===== config.mk =====
export PLATFORM = asap7
export DESIGN_NAME = wb_stage
export DESIGN_NICKNAME = d
export VERILOG_FILES = /design/src/rtl/wb_stage.sv
export SDC_FILE = /design/constraint.sdc
export NUM_CORES = 1
export LEC_CHECK = 0
export BUFFER_PORTS_ARGS = -buffer_cell BUFx2_ASAP7_75t_R
export CAP_MARGIN = 20
export CORE_ASPECT_RATIO = 0.7
export CORE_UTILIZATION = 63
export CORNER = BC
export CTS_CLUSTER_SIZE = 24
export DETAILED_ROUTE_END_ITERATION = 10
export PLACE_DENSITY = 0.95
export SETUP_SLACK_MARGIN = 10.0
export SLEW_MARGIN = 20
export SYNTH_ARGS = -nofsm -noshare
export SYNTH_HDL_FRONTEND = slang
export SYNTH_SLANG_ARGS = --single-unit

===== constraint.sdc =====
# times in ps, capacitances in fF
create_clock -name clk -period 695 [get_ports clk]
set_input_delay 139 -clock clk [delete_from_list [all_inputs] [get_ports clk]]
set_output_delay 139 -clock clk [all_outputs]
set_load 2 [all_outputs]

===== src/rtl/wb_stage.sv =====
// wb_stage: MEM/WB pipeline register, writeback mux with load extension, and retired-instruction counter
// Ports: clk/rst (sync active-high); en (0 = stall); flush (bubble next edge);
//   in_* : instruction leaving MEM (valid, rd source select, load controls, pc, imm, alu, rdata);
//   rf_we/rf_waddr/rf_wdata : register-file write port; wb_valid : registered valid; instret : 64-bit retire count.
module wb_stage #(
  parameter int XLEN = 32
) (
  input  logic            clk,
  input  logic            rst,
  input  logic            en,
  input  logic            flush,
  input  logic            in_valid,
  input  logic [1:0]      in_rd_sel,
  input  logic            in_mem_to_reg,
  input  logic            in_reg_write,
  input  logic [4:0]      in_rd_addr,
  input  logic            in_compressed,
  input  logic [XLEN-1:0] in_pc,
  input  logic [XLEN-1:0] in_imm,
  input  logic [XLEN-1:0] in_alu_result,
  input  logic [XLEN-1:0] in_mem_rdata,
  input  logic [2:0]      in_funct3,
  input  logic [1:0]      in_addr_lo,
  output logic            rf_we,
  output logic [4:0]      rf_waddr,
  output logic [XLEN-1:0] rf_wdata,
  output logic            wb_valid,
  output logic [63:0]     instret
);
  logic            r_valid;
  logic [1:0]      r_rd_sel;
  logic            r_mem_to_reg;
  logic            r_reg_write;
  logic [4:0]      r_rd;
  logic            r_compressed;
  logic [XLEN-1:0] r_pc;
  logic [XLEN-1:0] r_imm;
  logic [XLEN-1:0] r_alu;
  logic [XLEN-1:0] r_rdata;
  logic [2:0]      r_funct3;
  logic [1:0]      r_addr_lo;
  logic [63:0]     r_instret;
  // Set by reset until the first capture: zeroed fields would otherwise select link data (pc+4).
  logic            r_zero;
  logic [XLEN-1:0] w_shift;
  logic [7:0]      w_byte;
  logic [15:0]     w_half;
  logic [XLEN-1:0] w_load;
  logic [XLEN-1:0] w_link;
  logic [XLEN-1:0] w_mux;
  always_ff @(posedge clk) begin
    if (rst) begin
      r_valid      <= 1'b0;
      r_rd_sel     <= '0;
      r_mem_to_reg <= 1'b0;
      r_reg_write  <= 1'b0;
      r_rd         <= '0;
      r_compressed <= 1'b0;
      r_pc         <= '0;
      r_imm        <= '0;
      r_alu        <= '0;
      r_rdata      <= '0;
      r_funct3     <= '0;
      r_addr_lo    <= '0;
      r_instret    <= '0;
      r_zero       <= 1'b1;
    end else begin
      if (flush) begin
        r_valid <= 1'b0;
      end else if (en) begin
        r_valid      <= in_valid;
        r_rd_sel     <= in_rd_sel;
        r_mem_to_reg <= in_mem_to_reg;
        r_reg_write  <= in_reg_write;
        r_rd         <= in_rd_addr;
        r_compressed <= in_compressed;
        r_pc         <= in_pc;
        r_imm        <= in_imm;
        r_alu        <= in_alu_result;
        r_rdata      <= in_mem_rdata;
        r_funct3     <= in_funct3;
        r_addr_lo    <= in_addr_lo;
        r_zero       <= 1'b0;
      end
      // Counted on the edge that moves the instruction out, so a stall counts it once.
      if (r_valid && en) r_instret <= r_instret + 64'd1;
    end
  end
  always_comb begin
    w_shift = r_rdata >> {r_addr_lo, 3'b000};
    w_byte  = w_shift[7:0];
    w_half  = r_addr_lo[1] ? r_rdata[31:16] : r_rdata[15:0];
    w_load  = (r_funct3 == 3'b000) ? {{24{w_byte[7]}}, w_byte} :
              (r_funct3 == 3'b001) ? {{16{w_half[15]}}, w_half} :
              (r_funct3 == 3'b100) ? {24'd0, w_byte} :
              (r_funct3 == 3'b101) ? {16'd0, w_half} : r_rdata;
    w_link  = r_pc + (r_compressed ? 32'd2 : 32'd4);
    w_mux   = (r_rd_sel == 2'b00) ? w_link :
              (r_rd_sel == 2'b01) ? r_pc + r_imm :
              (r_rd_sel == 2'b10) ? r_imm :
              (r_mem_to_reg ? w_load : r_alu);
  end
  assign rf_we    = r_valid & r_reg_write & (r_rd != 5'd0);
  assign rf_waddr = r_rd;
  assign rf_wdata = (rst | r_zero) ? '0 : w_mux;
  assign wb_valid = r_valid;
  assign instret  = r_instret;
endmodule


-- Yosys cells after proc, flatten, opt, wreduce, memory -nomap -nowiden
Index checks and enable logic that the tools add are counted.
- input port bits: 148
- output and inout port bits: 103
- word-level logic and storage cells: 44
- register bits: 209
- equal/unequal tests: 5
- muxes and demuxes: 11
- shift operators: 1
- add/subtract/negate cells: 3
- reductions and logical operators: 6
- bitwise logic cells: 4
- operators with widths (cell ; count):
    2-to-1 mux 32 bit ; 9
    adder 64 x 1 -> 64 bit, second input constant ; 1
    adder 32 x 3 -> 32 bit ; 1
    adder 32 bit ; 1
    >> shifter 32 x 5 -> 8 bit ; 1
    2-to-1 mux 16 bit ; 1
    equality test 3 bit, second input constant ; 2
    nonzero test 5 bit ; 1
    equality test 3 x 1 -> 1 bit, second input constant ; 1
    logical NOT 3 bit ; 1
    2-to-1 mux 3 bit ; 1
    bitwise AND 1 bit ; 2
    equality test 2 x 1 -> 1 bit, second input constant ; 1
    equality test 2 bit, second input constant ; 1
    logical NOT 2 bit ; 1
    AND reduction 2 bit ; 1
    OR reduction 2 bit ; 1
    logical AND 1 bit ; 1
    inverter 1 bit ; 1
    OR 1 bit ; 1

-- Logic depth before layout (Yosys ltp)
Gate-level depths: netlist of run 1.
- depth in word-level cells: 10
- depth in mapped cells: 10
- mapped depth without buffers: 10

-- Worst setup path after synthesis of run 1
Ideal clock, no wire load.
- path kind: input to output
- start point: input port rst
- end point: output port rf_wdata[16]
- slack: 291.7 ps
- cell stages on the path: 6
- required time: 556.0 ps
- data arrival time: 264.3 ps
- path through: BUFx2 INVx1 AND2x2 BUFx2 OA21x2 OA21x2
- longest elaborated chain between the ends: 2
- RTL lines (what ; RTL line ; text):
    from (decl) ; 9 ; input logic rst,
    OR 1 bit ; 105 ; assign rf_wdata = (rst | r_zero) ? '0 : w_mux;
    2-to-1 mux 32 bit ; 105 ;
    to (decl) ; 26 ; output logic [XLEN-1:0] rf_wdata,
Every way passes these cells.

-- Final worst setup path of run 1
- start point: register r_addr_lo[1]
- end point: output port rf_wdata[29]
- longest elaborated chain between the ends: 8
- elaborated cells on any way between the ends: 9
- RTL lines (what ; RTL line ; text):
    from (decl) ; 41 ; logic [1:0] r_addr_lo;
    from (signal assigned) ; 82 ; r_addr_lo <= in_addr_lo;
    parallel branches: the longest is 2 deep, another holds >> shifter 32 x 5 -> 8 bit ; n/a ;
    2-to-1 mux 32 bit * ; 93 ; w_load = (r_funct3 == 3'b000) ? {{24{w_byte[7]}}, w_byte} :
    2-to-1 mux 32 bit * ; 101 ; (r_mem_to_reg ? w_load : r_alu);
    2-to-1 mux 32 bit * ; 100 ; (r_rd_sel == 2'b10) ? r_imm :
    2-to-1 mux 32 bit * ; 99 ; (r_rd_sel == 2'b01) ? r_pc + r_imm :
    2-to-1 mux 32 bit * ; 98 ; w_mux = (r_rd_sel == 2'b00) ? w_link :
    2-to-1 mux 32 bit * ; 105 ;
Mark *: on every way between the ends.

==> results of run 1 <==
[cell usage in the layout (no fill, tap or decap), types with 61 or more instances in the layout]
| cell | n |
|---|---|
| OA21x2 | 61 |
| OR3x1 | 73 |
| BUFx2 | 250 |
| AND2x2 | 73 |
| OR2x2 | 62 |
| AO21x1 | 106 |
| NAND2x1 | 153 |
| DFFHQNx1 | 209 |
| XNOR2x2 | 93 |
| INVx1 | 119 |
| OA211x2 | 169 |
[logic make-up after synthesis]
logic type,count (synthesis)
simple gates,500
compound gates,490
flops,209
xor+xnor,116
fa+ha+maj,24
buf+inv,245
[path summary, 6_finish.rpt]
kind	start	end	slack, ps	cells after the start
max	r_addr_lo[1]$_SDFFE_PP0P_	rf_wdata[29]	121	9
max reg2reg	instret[17]$_SDFFE_PP0P_	instret[61]$_SDFFE_PP0P_	374	8
min	instret[5]$_SDFFE_PP0P_	instret[5]$_SDFFE_PP0P_	45	1
min reg2reg	instret[5]$_SDFFE_PP0P_	instret[5]$_SDFFE_PP0P_	45	1
[power breakdown]
part           internal, mW  leakage [nW]  switching, mW
Sequential            0.478          34.0         0.0362
Combinational         0.127           107          0.113
Clock                 0.183          4.62          0.164
Total                 0.788           146          0.313
[routing by layer]
metal,global-route usage,share of wire,routed length [um]
M2,0.363,0.32,1640
M3,0.278,0.44,2250
M7,0,0,0
M6,0,0.00078,4
M4,0.0591,0.19,969
M5,0.0428,0.052,265
[metrics by stage]
stage / util / hold WS, ps / power, mW / instances
6_report: 0.695 / 44.7 / 1.10 / 1854
5_1_grt: 0.695 / 45.6 / 1.12 / 1854
4_1_cts: 0.694 / 45.2 / 1.10 / 1852
3_5_place_dp: 0.679 / 44.1 / 0.762 / 1833
3_3_place_gp: 0.679 / 44.2 / 0.759 / 1833
2_1_floorplan: - / 41.6 / 0.723 / 1584
[area by class of cell]
| class | instances | area (sq um) |
|---|---|---|
| timing repair buffer | 266 | 20.1 |
| inverter | 120 | 5.28 |
| tap | 110 | 3.21 |
| clock buffer | 17 | 4.52 |
| multi-input combinational | 1130 | 125 |
| clock inverter | 2 | 0.219 |
| fill | 1486 | 96.3 |
| sequential | 209 | 60.9 |
[critical path: cells and delay by family (launching register included)]
family / cells / cell delay, ps
buffers and inverters: 2 / 69
AOI/OAI and AO/OA: 6 / 203
DFF: 1 / 69
and+or+nand+nor: 1 / 23
==> flow_summary.yaml, run 1 <==
outcome:
  status: "finished clean"
synth:
  synthArstFlopShare: 0
  yosys_warnings: 1
  ys.flop_type: "DFFHQNx1"
  synthSimpleGateAreaFrac: 0.227
  syn-instance-count: 1584
  avgSynthCellArea_sq_um: 0.127
  synth_top_cell_area_share: 0.304
  ys_ff_latch: 209
  synth_comb_area_leader: "compound AO/OA/AOI/OAI gates"
  synth_compound_area_frac: 0.289
  yosys-top-cells-area: "DFFHQNx1 30%, OA211x2 9.8%, XNOR2x2 7.4%, NAND2x1 6.7%, AO21x1 4.6%"
  synthMostInstantiatedCell: "DFFHQNx1"
  synth_commonest_cells: "209 x DFFHQNx1, 169 x OA211x2, 154 x NAND2x1"
  syn_nets: 1733
  synth_cell_type_count: 40
  synthAdderAreaFrac: 0.0161
  synth-xor-area-share: 0.0930
  syn_area_sq_um: 201
  yosysTopAreaCell: "DFFHQNx1"
  seq_area_frac_synth: 0.304
cts:
  post_cts.repair.setup_buffers: 0
  cts_tree: "done"
  clk_pin_slew_ps: 16
  cts_root_buffer: "BUFx8"
  ctsHoldBuffers: 0
  h-tree-depth: 1
  clock_latency_ps: 65
  cts_sinks: 209
  cts_resized: 0
  cts_buffers: 13
  clock_path_buffers: 3
job:
  cap_violations: 0
sta:
  fin_skew_ps: 6.97
  rsz0062_at_grt: "false"
  drv_slew: 0
  period_share: 0.825
  period_minus_slack_ps: 574
  setup_tns_ps: 0
  setup_violations: 0
  final-hold-violation-count: 0
  setup_slack_ps: 121
  slew-limit-headroom: 0.179
  clock.fmax_mhz: 1740
  worst_pin_slew_ps: 263
grt:
  grt_pass1_wl_um: 7660
  gr-total-overflow: 0
  grt_max_degree: 165
  grt_pass1_vias: 14500
  grt_usage: 0.151
route:
  wl_per_cell_um: 2.77
  num_vias: 16200
  antenna_left: 0
  drc_errors: 0
  drtIter0Drc: 596
  routed_wl_um: 5130
  first_pass_iters: 4
  vias_per_cell: 8.75
floorplan:
  die_h_um: 16.9
  start_util: 0.635
  std_cell_rows: 55
  die_area_sq_um: 395
  core_sq_um: 316
  io_pins: 251
  die_w_um: 23.3
final_layout:
  drive_gt1_frac: 0.472
  diodes: 0
  layout-area-overhead-vs-synth_pct: 9.48
  fin_nets: 1889
  final_cell_area_sq_um: 220
  largest_reg_flops: 64
critical_path:
  path_cells: "INVx1, OA211x2, AO21x1, AOI211x1, OAI21x1, AO32x1, OA211x2, OR3x1, BUFx2"
  crit_slowest_cell: "DFFHQNx1"
  required_ps: 556
  critPathMaxStageDelay_ps: 69
  critPathMaxFanout: 16
  worst-setup-path-type: "reg2out"
  endpoint_kind: "output pin"
  arrival_ps: 435
  cpMostUsedCell: "OA211x2"
  cp-start-kind: "flip-flop"
placed_design:
  portBuffers: 250
  gp_congestion: 0.677
  dp_hpwl_um: 3840
  dp_slack_ps: 191
  dpl_cell_area_sq_um: 214
pwr:
  peakVddDrop_mv: 4.11
  p_per_area_mw_per_mm2: 5010
  p_leak_nw: 146
worst_hold_path:
  hold_path.class: "reg2reg"
No activity file was read; power rests on OpenSTA's default activity.
==> run 2, diff against run 1 <==
--- a/config.mk
+++ b/config.mk
@@ -8,11 +8,11 @@
 export BUFFER_PORTS_ARGS = -buffer_cell BUFx2_ASAP7_75t_R
 export CAP_MARGIN = 20
 export CORE_ASPECT_RATIO = 0.7
-export CORE_UTILIZATION = 63
+export CORE_UTILIZATION = 58
 export CORNER = BC
 export CTS_CLUSTER_SIZE = 24
 export DETAILED_ROUTE_END_ITERATION = 10
-export PLACE_DENSITY = 0.95
+export PLACE_DENSITY = 0.93
 export SETUP_SLACK_MARGIN = 10.0
 export SLEW_MARGIN = 20
 export SYNTH_ARGS = -nofsm -noshare
==> constraint.sdc (replaced) <==
# times in ps, capacitances in fF
create_clock -name clk -period 560 [get_ports clk]
set_input_delay 112 -clock clk [delete_from_list [all_inputs] [get_ports clk]]
set_output_delay 112 -clock clk [all_outputs]
set_load 2 [all_outputs]
==> run 2 against run 1 <==
Effect of this change:
- utilization down 4.9 points
- final cell count is 0.38% higher
- non-clock buffer count rose by 1
- clock power grew 41%
- sequential power grew 24%
- critical path depth grew 1
- total power rose by 30%
- global-route usage shrank 0.90 points
- sequential share of layout area decreased by 0.13 points
- final area increased by 0.48%
==> flow_summary.yaml, run 2 (synthesis results as in run 1) <==
outcome:
  status: "finished clean"
floorplan:
  die_w_um: 24.2
  core_sq_um: 342
  die_area_sq_um: 425
  start_util: 0.587
  io_pins: 251
  std_cell_rows: 57
  die_h_um: 17.6
route:
  num_vias: 16000
  drc_errors: 0
  wl_m2_um: 1720
  routed_wl_um: 5180
  wl_m4_um: 853
  first_pass_iters: 4
  vias_per_cell: 8.62
  antenna_left: 0
  dr_wl_m3_um: 2270
  drtIter0Drc: 595
  wl_per_cell_um: 2.78
cts:
  cts_buffers: 13
  post_cts.repair.setup_buffers: 5
  cts_sinks: 209
  ctsHoldBuffers: 0
  h-tree-depth: 1
  cts_root_buffer: "BUFx8"
  clock_latency_ps: 65
  clock_path_buffers: 3
  cts_tree: "done"
  cts_resized: 0
  clk_pin_slew_ps: 14
worst_hold_path:
  hold_path.class: "reg2reg"
sta:
  drv_slew: 0
  setup_violations: 0
  clock.fmax_mhz: 1970
  period_minus_slack_ps: 508
  setup_slack_ps: 52.3
  rsz0062_at_grt: "false"
  setup_tns_ps: 0
  fin_skew_ps: 7.47
  holdWs_ps: 44.4
  final-hold-violation-count: 0
  period_share: 0.907
  slew-limit-headroom: 0.315
  worst_pin_slew_ps: 219
grt:
  use_m4: 0.0590
  use_m2: 0.325
  grt_busiest_layer: "M2"
  gr-total-overflow: 0
  grt_pass1_wl_um: 7720
  grt_util_m3: 0.263
  grt_usage: 0.142
  grt_max_degree: 202
  grt_pass1_vias: 14400
final_layout:
  fillers: 1631
  fin_util: 0.646
  drive_gt1_frac: 0.473
  final_common_cell: "BUFx2"
  diodes: 0
  fin_nets: 1890
  largest_reg_flops: 64
  layout-area-overhead-vs-synth_pct: 10.0
  final_cell_mix: "251 x BUFx2, 209 x DFFHQNx1, 169 x OA211x2, 153 x NAND2x1, 119 x INVx1"
pwr:
  p_leak_nw: 147
  p_per_area_mw_per_mm2: 6470
  peakVddDrop_mv: 3.26
  power_mw: 1.43
critical_path:
  path_cells: "INVx1, OA211x2, AO21x1, AOI211x1, BUFx6f, OAI21x1, AO32x1, OA211x2, OR3x1, BUFx2"
  critPathMaxStageDelay_ps: 68
  cpMostUsedCell: "OA211x2"
  endpoint_kind: "output pin"
  required_ps: 448
  crit_buf_inv: 3
  critPathMaxFanout: 16
  cp_top_family: "compound AO/OA/AOI/OAI gates"
  arrival_ps: 396
  cp-start-kind: "flip-flop"
  worst-setup-path-type: "reg2out"
  crit_slowest_cell: "DFFHQNx1"
placed_design:
  dp_hpwl_um: 3840
  gp_congestion: 0.671
  portBuffers: 250
  dp_slack_ps: 77.4
job:
  cap_violations: 0
[run 2: power breakdown]
part           switching, mW  internal [mW]
sequential            0.0447          0.593
clock                  0.213          0.277
combinational          0.141          0.159
[run 2: layout make-up]
cell class,instances,area (sq um),share of cell area
Clock buffer,18,5.35,0.0242
Clock inverter,3,0.350,0.00159
Inverter,120,5.28,0.0239
Multi-Input combinational cell,1130,125,0.568
Sequential cell,209,60.9,0.276
Tap cell,114,3.32,0.0151
Timing Repair Buffer,267,20.1,0.0909
[run 2: per-stage QoR]
stage          instance area, sq um  instances
2_1_floorplan                   201       1584
3_3_place_gp                    214       1835
3_5_place_dp                    214       1835
4_1_cts                         221       1861
5_1_grt                         221       1861
6_report                        221       1861
[run 2: metal layers]
| layer | vias to the layer above | share of wire |
|---|---|---|
| M1 | 5925 | - |
| M2 | 8326 | 0.33 |
| M3 | 1525 | 0.44 |
| M4 | 261 | 0.16 |
| M5 | 0 | 0.065 |
| M6 | 0 | 0 |
| M7 | - | 0 |
[run 2: path summary, 6_finish.rpt]
kind,slack [ps],end,start,depth (start not counted)
worst max-delay path,52,rf_wdata[29],r_addr_lo[1]$_SDFFE_PP0P_,10
worst min-delay path,44,instret[5]$_SDFFE_PP0P_,instret[5]$_SDFFE_PP0P_,1
worst max register to register,239,instret[61]$_SDFFE_PP0P_,instret[17]$_SDFFE_PP0P_,8
worst min register to register,44,instret[5]$_SDFFE_PP0P_,instret[5]$_SDFFE_PP0P_,1
==> run 3, diff against run 2 <==
--- a/config.mk
+++ b/config.mk
@@ -8,11 +8,12 @@
 export BUFFER_PORTS_ARGS = -buffer_cell BUFx2_ASAP7_75t_R
 export CAP_MARGIN = 20
 export CORE_ASPECT_RATIO = 0.7
-export CORE_UTILIZATION = 58
+export CORE_UTILIZATION = 50
 export CORNER = BC
 export CTS_CLUSTER_SIZE = 24
 export DETAILED_ROUTE_END_ITERATION = 10
-export PLACE_DENSITY = 0.93
+export GPL_ROUTABILITY_DRIVEN = 0
+export PLACE_DENSITY = 0.83
 export SETUP_SLACK_MARGIN = 10.0
 export SLEW_MARGIN = 20
 export SYNTH_ARGS = -nofsm -noshare
==> run 3 against run 2 <==
Effect of this change:
- wire length increased by 1.7%
- final area about the same
- global-route usage decreased by 1.7 points
- first-iteration DRC count decreased by 8.4%
==> flow_summary.yaml, run 3 (synthesis results as in run 1) <==
outcome:
  status: "finished clean"
critical_path:
  reg2regPathDepth: 8
  arrival_ps: 383
  cp_top_family: "compound AO/OA/AOI/OAI gates"
  endpoint_kind: "output pin"
  critPathMaxStageDelay_ps: 70
  crit_buf_inv: 2
  required_ps: 448
  crit_slowest_cell: "DFFHQNx1"
  worst-setup-path-type: "reg2out"
  critPathMaxFanout: 16
  path_cells: "INVx1, OA211x2, AO21x1, AOI211x1, OAI21x1, AO32x1, OA211x2, OR3x1, BUFx2"
  cpMostUsedCell: "OA211x2"
  r2r-end: "instret[51]$_SDFFE_PP0P_"
  cp-start-kind: "flip-flop"
  worst_r2r_startpoint: "instret[3]$_SDFFE_PP0P_"
  reg2reg_slack_ps: 240
cts:
  h-tree-depth: 1
  cts_tree: "done"
  clk_pin_slew_ps: 15
  clock_latency_ps: 64
  clock_path_buffers: 3
  cts_root_buffer: "BUFx8"
  cts_resized: 0
  ctsHoldBuffers: 0
  cts_sinks: 209
  cts_buffers: 13
  post_cts.repair.setup_buffers: 0
pwr:
  p_leak_nw: 147
  peakVddDrop_mv: 4.52
  p_per_area_mw_per_mm2: 6540
route:
  vias_per_cell: 8.67
  routed_wl_um: 5260
  wl_per_cell_um: 2.82
  antenna_left: 0
  drc_errors: 0
  first_pass_iters: 4
  drtIter0Drc: 545
  num_vias: 16200
sta:
  period_share: 0.884
  period_minus_slack_ps: 495
  setup_violations: 0
  slew-limit-headroom: 0.176
  final-hold-violation-count: 0
  drv_slew: 0
  rsz0062_at_grt: "false"
  fin_skew_ps: 5.35
  worst_pin_slew_ps: 264
  clock.fmax_mhz: 2020
  setup_tns_ps: 0
floorplan:
  die_area_sq_um: 487
  std_cell_rows: 61
  io_pins: 251
  die_h_um: 18.8
  start_util: 0.510
  core_sq_um: 393
  die_w_um: 25.9
placed_design:
  dp_hpwl_um: 3940
  dpl_cell_area_sq_um: 215
  portBuffers: 250
final_layout:
  multiInputGateArea_sq_um: 125
  final_cell_mix: "250 x BUFx2, 209 x DFFHQNx1, 169 x OA211x2, 153 x NAND2x1, 119 x INVx1"
  fillers: 1965
  fin_nets: 1887
  final_common_cell: "BUFx2"
  layout-area-overhead-vs-synth_pct: 9.99
  seq_area_sq_um: 60.9
  drive_gt1_frac: 0.472
  final_cell_area_sq_um: 221
  largest_reg_flops: 64
  diodes: 0
worst_hold_path:
  hold_start: "instret[5]$_SDFFE_PP0P_"
  min_to: "instret[5]$_SDFFE_PP0P_"
  min_path_cells: 1
  hold_path.class: "reg2reg"
grt:
  grt_usage: 0.125
  grt_pass1_vias: 14000
  gr-total-overflow: 0
  grt_pass1_wl_um: 7750
  grt_max_degree: 94
job:
  cap_violations: 0
[run 3: changes by cell type in the layout (fill, tap and decap cells not counted), sizes merged]
cell | previous run | this run
BUF | 285 | 284
INV | 123 | 121
[run 3: area by class of cell]
| cell class | instances | area share |
|---|---|---|
| multi-input cells | 1130 | 0.568 |
| clock inverters | 1 | 0.000661 |
| clock buffers | 20 | 0.0260 |
| repair buffers | 264 | 0.0889 |
| inverters | 120 | 0.0239 |
| flip-flops and latches | 209 | 0.276 |
| well taps | 122 | 0.0161 |
[run 3: worst max-delay path by stage]
stage	end	slack (ps)	startpoint	depth (start not counted)
3_5_place_dp	rf_wdata[29]	123	rst	7
3_3_place_gp	rf_wdata[29]	124	rst	7
5_1_grt	rf_wdata[29]	55	r_addr_lo[1]$_SDFFE_PP0P_	9
4_1_cts	rf_wdata[29]	72	r_addr_lo[1]$_SDFFE_PP0P_	9
6_report	rf_wdata[29]	65	r_addr_lo[1]$_SDFFE_PP0P_	9
2_1_floorplan	rf_wdata[30]	189	r_pc[1]$_SDFFE_PP0P_	10
[run 3: routing by layer]
metal  GRT usage  share of wire  routed length [um]  vias up
M2         0.306           0.37                1920     8577
M6             0        0.00019                   1        0
M1             -              -                   -     5919
M7             0              0                   0        -
M3         0.217           0.41                2180     1425
M4        0.0518           0.16                 826      243
M5        0.0435          0.063                 330        6
[run 3: power breakdown]
part | internal [mW] | total, mW | switching (mW)
Combinational | 0.159 | 0.300 | 0.141
Sequential | 0.593 | 0.637 | 0.0434
Clock | 0.293 | 0.506 | 0.213
[run 3: worst register-to-register path, stage by stage (launching register included)]
cell	delay [ps]
DFFHQNx1	49
OR4x1	32
OR4x1	42
OR3x2	38
OR3x1	31
OR5x1	49
OR5x1	41
XNOR2x1	12
AND2x4	15
[run 3: per-stage QoR]
step	setup slack [ps]	hold slack [ps]	instances	power, mW	util
2_1_floorplan	189	41.6	1584	0.897	-
3_3_place_gp	124	43.7	1845	0.944	0.546
4_1_cts	71.7	45.0	1866	1.44	0.561
3_5_place_dp	123	44.4	1845	0.947	0.546
5_1_grt	55.3	46.7	1866	1.47	0.561
6_report	65.0	44.9	1866	1.44	0.561
